### config.mk
export PLATFORM = asap7
export DESIGN_NAME = fetch_stage
export DESIGN_NICKNAME = d
export VERILOG_FILES = /design/src/rtl/mips_pkg.sv /design/src/rtl/if_id_reg.sv /design/src/rtl/fetch_stage.sv
export SDC_FILE = /design/constraint.sdc
export NUM_CORES = 1
export LEC_CHECK = 0
export BUFFER_PORTS_ARGS = -buffer_cell BUFx4_ASAP7_75t_R
export CORE_MARGIN = 3
export CORE_UTILIZATION = 49
export CORNER = WC
export CTS_CLUSTER_DIAMETER = 50
export CTS_CLUSTER_SIZE = 40
export DETAILED_ROUTE_END_ITERATION = 7
export PLACE_DENSITY = 0.88
export RECOVER_POWER = 100
export SYNTH_ARGS = -nofsm -noshare
export SYNTH_HDL_FRONTEND = slang
export SYNTH_SLANG_ARGS = --single-unit
### constraint.sdc
# times in ps, capacitances in fF
create_clock -name clk -period 521 [get_ports clk]
set_input_delay 104.2 -clock clk [delete_from_list [all_inputs] [get_ports clk]]
set_output_delay 104.2 -clock clk [all_outputs]
set_load 1 [all_outputs]
### src/rtl/mips_pkg.sv
// mips_pkg: constants and types shared by the MIPS pipeline front end.
//   NOP_INSTR         encoding inserted into a squashed IF/ID slot (sll $0,$0,0)
//   OP_J / OP_BEQ     primary opcodes referenced by the front end / decode
//   *_MSB / *_LSB     instruction field boundaries (opcode, funct, jump index)
//   fetch_state_t     fetch control FSM states
package mips_pkg;

   localparam logic [31:0] NOP_INSTR = 32'h0000_0000;

   localparam logic [5:0] OP_J   = 6'b000010;
   localparam logic [5:0] OP_BEQ = 6'b000100;

   localparam int OP_MSB    = 31;
   localparam int OP_LSB    = 26;
   localparam int FUNCT_MSB = 5;
   localparam int FUNCT_LSB = 0;
   localparam int JIDX_MSB  = 25;
   localparam int JIDX_LSB  = 0;

   typedef enum logic {
      BOOT = 1'b0,
      RUN  = 1'b1
   } fetch_state_t;

endpackage

### src/rtl/if_id_reg.sv
// if_id_reg: IF/ID pipeline register (instruction, PC+4, valid).
//   clk, reset  rising-edge clock, asynchronous active-high reset
//   en          load enable; when low every field holds (stall)
//   clr         synchronous clear to a NOP bubble, only honoured when en=1
//   d_instr, d_pcplus4, d_valid   next contents
//   instr, pcplus4, valid         registered contents
module if_id_reg
   import mips_pkg::*;
#(
   parameter int WIDTH = 32
) (
   input  logic             clk,
   input  logic             reset,
   input  logic             en,
   input  logic             clr,
   input  logic [31:0]      d_instr,
   input  logic [WIDTH-1:0] d_pcplus4,
   input  logic             d_valid,
   output logic [31:0]      instr,
   output logic [WIDTH-1:0] pcplus4,
   output logic             valid
);

   // Hold wins over clear: a stalled slot keeps its contents even if a
   // flush is requested in the same cycle.
   always_ff @(posedge clk or posedge reset) begin
      if (reset) begin
         instr   <= NOP_INSTR;
         pcplus4 <= '0;
         valid   <= 1'b0;
      end else if (en) begin
         if (clr) begin
            instr   <= NOP_INSTR;
            pcplus4 <= '0;
            valid   <= 1'b0;
         end else begin
            instr   <= d_instr;
            pcplus4 <= d_pcplus4;
            valid   <= d_valid;
         end
      end
   end

endmodule

### src/rtl/fetch_stage.sv
// fetch_stage: MIPS instruction-fetch stage. Owns pcF, drives the
// instruction memory address and captures the returned word into IF/ID.
//   clk, reset           rising-edge clock, asynchronous active-high reset
//   stallF / stallD      hold PC / hold IF/ID this cycle
//   flushD               squash IF/ID (bubble)
//   pcsrcD, pcbranchD    taken branch and its target, resolved in decode
//   jumpD                jump resolved in decode (target from instrD)
//   imem_addr            registered pcF; imem_rdata is its combinational read
//   instrD, pcplus4D     IF/ID contents; opD/functD are slices of instrD
//   validD               instrD holds a real fetched instruction
//   fetch_cnt, flush_cnt performance counters, present only when the
//                        FETCH_PERF_CNT_EN macro is defined
module fetch_stage
   import mips_pkg::*;
#(
   parameter int               WIDTH    = 32,
   parameter logic [WIDTH-1:0] RESET_PC = '0
) (
   input  logic             clk,
   input  logic             reset,
   input  logic             stallF,
   input  logic             stallD,
   input  logic             flushD,
   input  logic             pcsrcD,
   input  logic             jumpD,
   input  logic [WIDTH-1:0] pcbranchD,
   output logic [WIDTH-1:0] imem_addr,
   input  logic [31:0]      imem_rdata,
   output logic [31:0]      instrD,
   output logic [WIDTH-1:0] pcplus4D,
   output logic [5:0]       opD,
   output logic [5:0]       functD,
   output logic             validD
`ifdef FETCH_PERF_CNT_EN
   ,
   output logic [31:0]      fetch_cnt,
   output logic [31:0]      flush_cnt
`endif
);

   fetch_state_t     state;
   logic [WIDTH-1:0] pcF;
   logic [WIDTH-1:0] pcplus4F;
   logic [WIDTH-1:0] pc_next;
   logic             ifid_en;
   logic             ifid_clr;
   logic             valid_r;
   logic             in_run;

   assign in_run   = (state == RUN);
   assign pcplus4F = pcF + WIDTH'(4);   // wraps modulo 2^WIDTH

   // Next PC: stall > jump > branch > sequential. During BOOT nothing
   // upstream is valid yet, so the PC simply advances.
   always_comb begin
      pc_next = pcplus4F;
      if (in_run) begin
         if (stallF)
            pc_next = pcF;
         else if (jumpD)
            pc_next = {pcplus4D[31:28], instrD[JIDX_MSB:JIDX_LSB], 2'b00};
         else if (pcsrcD)
            pc_next = pcbranchD;
      end
   end

   always_ff @(posedge clk or posedge reset) begin
      if (reset) begin
         pcF   <= RESET_PC;
         state <= BOOT;
      end else begin
         pcF   <= pc_next;
         state <= RUN;
      end
   end

   // BOOT ignores stall/flush: the first edge after reset is always a load.
   assign ifid_en  = !in_run || !stallD;
   assign ifid_clr = in_run && flushD;

   if_id_reg #(.WIDTH(WIDTH)) u_if_id (
      .clk       (clk),
      .reset     (reset),
      .en        (ifid_en),
      .clr       (ifid_clr),
      .d_instr   (imem_rdata),
      .d_pcplus4 (pcplus4F),
      .d_valid   (1'b1),
      .instr     (instrD),
      .pcplus4   (pcplus4D),
      .valid     (valid_r)
   );

   assign imem_addr = pcF;
   assign validD    = valid_r && in_run;
   assign opD       = instrD[OP_MSB:OP_LSB];
   assign functD    = instrD[FUNCT_MSB:FUNCT_LSB];

`ifdef FETCH_PERF_CNT_EN
   always_ff @(posedge clk or posedge reset) begin
      if (reset) begin
         fetch_cnt <= '0;
         flush_cnt <= '0;
      end else if (ifid_en) begin
         if (ifid_clr)
            flush_cnt <= flush_cnt + 32'd1;
         else
            fetch_cnt <= fetch_cnt + 32'd1;
      end
   end
`endif

endmodule
## Word-level counts from Yosys, hierarchy flattened

Cells that the tools add are included.

| word-level totals | value |
|---|---|
| register bits after elaboration | 98 |
| input port bits | 71 |
| output and inout bits | 109 |
| word-level logic and storage cells | 19 |

| cells by class | value |
|---|---|
| add/sub/neg operators | 1 |
| equal/unequal tests | 1 |
| muxes and demuxes | 7 |
| reductions and logical operators | 5 |

Operators by type and width:

| kind | number |
|---|---|
| $mux W32 | 6 |
| $add A32 B3 Y32 const B | 1 |
| $logic_and A1 B1 Y1 | 2 |
| $logic_not A1 Y1 | 2 |
| $ne A2 B2 Y1 const B | 1 |
| $logic_or A1 B1 Y1 | 1 |
| $mux W1 | 1 |

## Depth between registers and ports, before layout

| logic depth | value |
|---|---|
| word-level depth | 5 |
| gate-level depth with buffers | 9 |

## Modules after synthesis

Synthesis repeated with hierarchy kept, for this count alone.

| second synthesis, totals | value |
|---|---|
| cell total of the unflattened synthesis | 631 |
| area, all modules | 96.520 µm² |

By module, submodules not included:

| module | instances | cells an instance | area an instance (µm²) |
|---|---|---|---|
| if_id_reg | 1 | 284 | 53.538 |
| fetch_stage | 1 | 347 | 42.982 |

## Worst setup path before layout

Ideal clock, no wire load.

| path | value |
|---|---|
| path kind | flip-flop to flip-flop |
| from | reg pcF[20], in the netlist imem_addr[20] |
| to | reg pcF[29], in the netlist imem_addr[29] |
| arrival | 462.1 ps |
| required time | 483.1 ps |
| setup slack | 21.0 ps |
| stages on the path, launching flop included | 6 |
| path buffers | 0 |
| period minus slack after synthesis | 500.0 ps |
| cell sequence | DFFASRHQNx1 > OR4x1 > OR5x1 > OR4x2 > OR4x2 > AOI22x1 |

| between the ends | value |
|---|---|
| cells in the longest elaborated chain, start to end | 5 |

Ends and longest elaborated chain:

| item | line | RTL |
|---|---|---|
| start: declaration | fetch_stage.sv:42 | `logic [WIDTH-1:0] pcF;` |
| start signal: assignment | fetch_stage.sv:72 | `pcF <= pc_next;` |
| $add A32 B3 Y32 (*) | fetch_stage.sv:51 | `assign pcplus4F = pcF + WIDTH'(4);` |
| $mux W32 | fetch_stage.sv:62 | `else if (pcsrcD)` |
| $mux W32 | fetch_stage.sv:60 | `else if (jumpD)` |
| $mux W32 | fetch_stage.sv:58 | `if (stallF)` |
| $mux W32 (*) | fetch_stage.sv:57 | `if (in_run) begin` |

Mark *: on every way between the ends. The rest lies on a longest branch, timed or not. The select of a mux whose other input is x is not followed.
A chain may end at the register's enable or synchronous reset.

## Worst setup path after layout

| path | value |
|---|---|
| from | reg pcF[21], in the netlist imem_addr[21] |
| to | reg pcF[29], in the netlist imem_addr[29] |

Same word-level chain as after synthesis.

==> flow_summary_export.csv <==
group,metric,value,unit
place,dp_slack,30.3,ps
layout,fill_cells,894,
setup_path,end_kind,"flip-flop",
clock_tree,cts-resized-gates,0,
pwr,peakVddDrop,1.62,mV
pwr,powerDensity,4340,nW/um^2
setup_path,r2r-end,"imem_addr[29]",
layout,antenna_cells,0,
layout,fin_cells,947,
detailed_routing,post_drt_wl_per_cell,2.58,um
setup_path,crit_path_max_fanout,7,
global_routing,grt_pass1_wl,3610,um
sta,setup_viol,0,
place,io_buffers,179,
flow_run,maxCapViolations,0,
detailed_routing,route.detailed.drc,0,
die,ioPinCount,180,
clock_tree,clk_latency,101,ps
synth,ys_ff_latch,98,
synth,syn_area,85.5,um^2
place,place.gp.congestion,0.571,
sta,final.setup_skew,8.69,ps
setup_path,required,591,ps
run_status,violations,"slew limit",
layout,syn_to_final_growth,23.6,%
setup_path,critPathKind,"flip-flop to flip-flop",
sta,period_needed,501,ps
setup_path,critPathLaunchType,"flip-flop",
sta,tns,0,ps
setup_path,rr_worst_depth,5,
synth,synthFlopType,"DFFASRHQNx1",
sta,hold_viol,0,
synth,yosysMostFrequentCell,"BUFx2",
detailed_routing,drtIter0Drc,272,
die,num_rows,48,
layout,nets,917,
clock_tree,cts_hold_buf,0,
sta,drv_slew,37,
global_routing,overflow,0,
sta,fmax,2000,MHz
place,hpwlAfterDp,1970,um
place,placed_cells,931,
detailed_routing,ant_nets,0,
detailed_routing,vias,6842,
layout,regArea,37.1,um^2
global_routing,grt_usage,7.82,%
global_routing,grt_pass1_vias,6228,
synth,netlist_top_cells_area,"DFFASRHQNx1, BUFx2, AO32x1",
die,die_h,19.2,um
sta,fin_crit_sh,96.2,%
clock_tree,clock-sinks,98,
detailed_routing,wirelength,2450,um
setup_path,worstSetupEndpoint,"imem_addr[29]",
clock_tree,clkTransAtPathRegs,50,ps
synth,yosys.area.top_type,"DFFASRHQNx1",
run_status,run_status,"finished with violations",
synth,synth_common_cells,"BUFx2, INVx1, DFFASRHQNx1",
pwr,leakagePower,978,nW
detailed_routing,dr.pass1.iters,4,
layout,drive_gt1_share,31.0,%
synth,yosysUniqueCellTypes,33,
clock_tree,postCtsSetupBuffers,0,
sta,rsz0062_at_grt,"false",
synth,synth.top_cell.area_share,43.5,%
setup_path,cp.arrival,571,ps
clock_tree,cts_buffer_depth,2,
detailed_routing,via_per_inst,7.22,
synth,syn_avg_cell_area,0.131,um^2
layout,multiInputGateArea,33.6,um^2
global_routing,grt_max_degree,37,
min_path,holdCritPathClass,"primary input to flip-flop",
die,dieArea,369,um^2
sta,setup_slack,20.0,ps
clock_tree,cts_buffers,9,
setup_path,r2r_slack,20,ps
die,start_util,50.1,%
clock_tree,cts_tree,"done",
die,core_area,171,um^2
synth,syn-instance-count,654,
synth,async_flop_share,100,%
setup_path,r2r_start,"imem_addr[21]",
synth,synth_seq_area_share,43.5,%
synth,yosysWarnings,1,
sta,relSlewSlack,-57.4,%
min_path,holdPathStages,2,
clock_tree,root_buffer,"BUFx4",
sta,tightest_slew,504,ps
clock_tree,htreeDepth,3,
die,fp.dieW,19.2,um
setup_path,worstSetupStartpoint,"imem_addr[21]",
## area by class of cell
| type | instances | area share, % |
|---|---|---|
| Clock buffer | 9 | 0.869 |
| Clock inverter | 7 | 1.28 |
| Inverter | 105 | 4.35 |
| Multi-Input combinational cell | 318 | 31.8 |
| Sequential cell | 98 | 35.2 |
| Tap cell | 96 | 2.65 |
| Tie cell | 99 | 4.10 |
| Timing Repair Buffer | 215 | 19.8 |
## cells by family (layout without fill, tap and decap cells)
family,Yosys count,after routing,share of synthesized area [%]
flops,98,98,43.5
other cells,1,99,0.0512
buf+inv,237,336,17.1
compound gates,204,204,26.8
simple gates,109,109,11.6
xor+xnor,5,5,0.989
## critical path, stage by stage, from the launching register on
cell	delay, ps
DFFASRHQNx1	103
OR4x1	75
OR5x1	94
OR4x1	96
OR4x2	80
AOI22x1	23
## routing by layer
metal | GRT usage (%) | vias up | wire length [um]
M3 | 14.1 | 628 | 1060
M1 | - | 2466 | -
M5 | 3.34 | 2 | 165
M2 | 15.1 | 3635 | 718
M4 | 6.26 | 111 | 501
M7 | 0 | - | 0
M6 | 0 | 0 | 0
## through the flow
step                utilization [%]  hold WS, ps  power (mW)  area [um^2]
CTS                            62.0         31.3       0.461          106
global route                   61.9         26.2       0.476          106
global placement               60.6         99.3       0.363          104
floorplan                         -         93.4       0.306         89.8
finish                         61.9         35.0       0.459          106
detailed placement             60.6          100       0.365          104
## cells in the final DEF (no fill, tap or decap), types with 5 or more instances in the layout
master / instances
AND2x2: 6
AO21x1: 64
AO221x1: 9
AO22x1: 6
AO32x1: 74
AOI21x1: 23
AOI22x1: 13
BUFx2: 36
BUFx4: 188
DFFASRHQNx1: 98
INVx1: 105
NAND2x1: 40
NOR2x1: 9
OA21x2: 5
OR2x2: 12
OR3x1: 22
OR4x1: 7
TIEHIx1: 99
## state kept, by name, summed over array words and instances (netlist names)
register / flops
u_if_id.pcplus4: 32
u_if_id.instr: 32
imem_addr: 32
in_run: 1
u_if_id.valid: 1
## worst min path at each step
stage / endpoint / slack (ps) / from
2_1_floorplan: imem_addr[17] / 93 / imem_addr[17]
3_3_place_gp: u_if_id.pcplus4[16] / 99 / u_if_id.pcplus4[16]
3_5_place_dp: u_if_id.pcplus4[16] / 100 / u_if_id.pcplus4[16]
4_1_cts: u_if_id.instr[19] / 31 / reset
5_1_grt: u_if_id.instr[4] / 26 / imem_rdata[4]
6_report: u_if_id.instr[27] / 35 / imem_rdata[27]
## power by group
group	internal [mW]	switching, mW	total, mW
combinational	0.0931	0.0816	0.175
sequential	0.170	0.0135	0.184
clock	0.0320	0.0672	0.0992
Note: power is estimated with default switching activity, not from simulation.
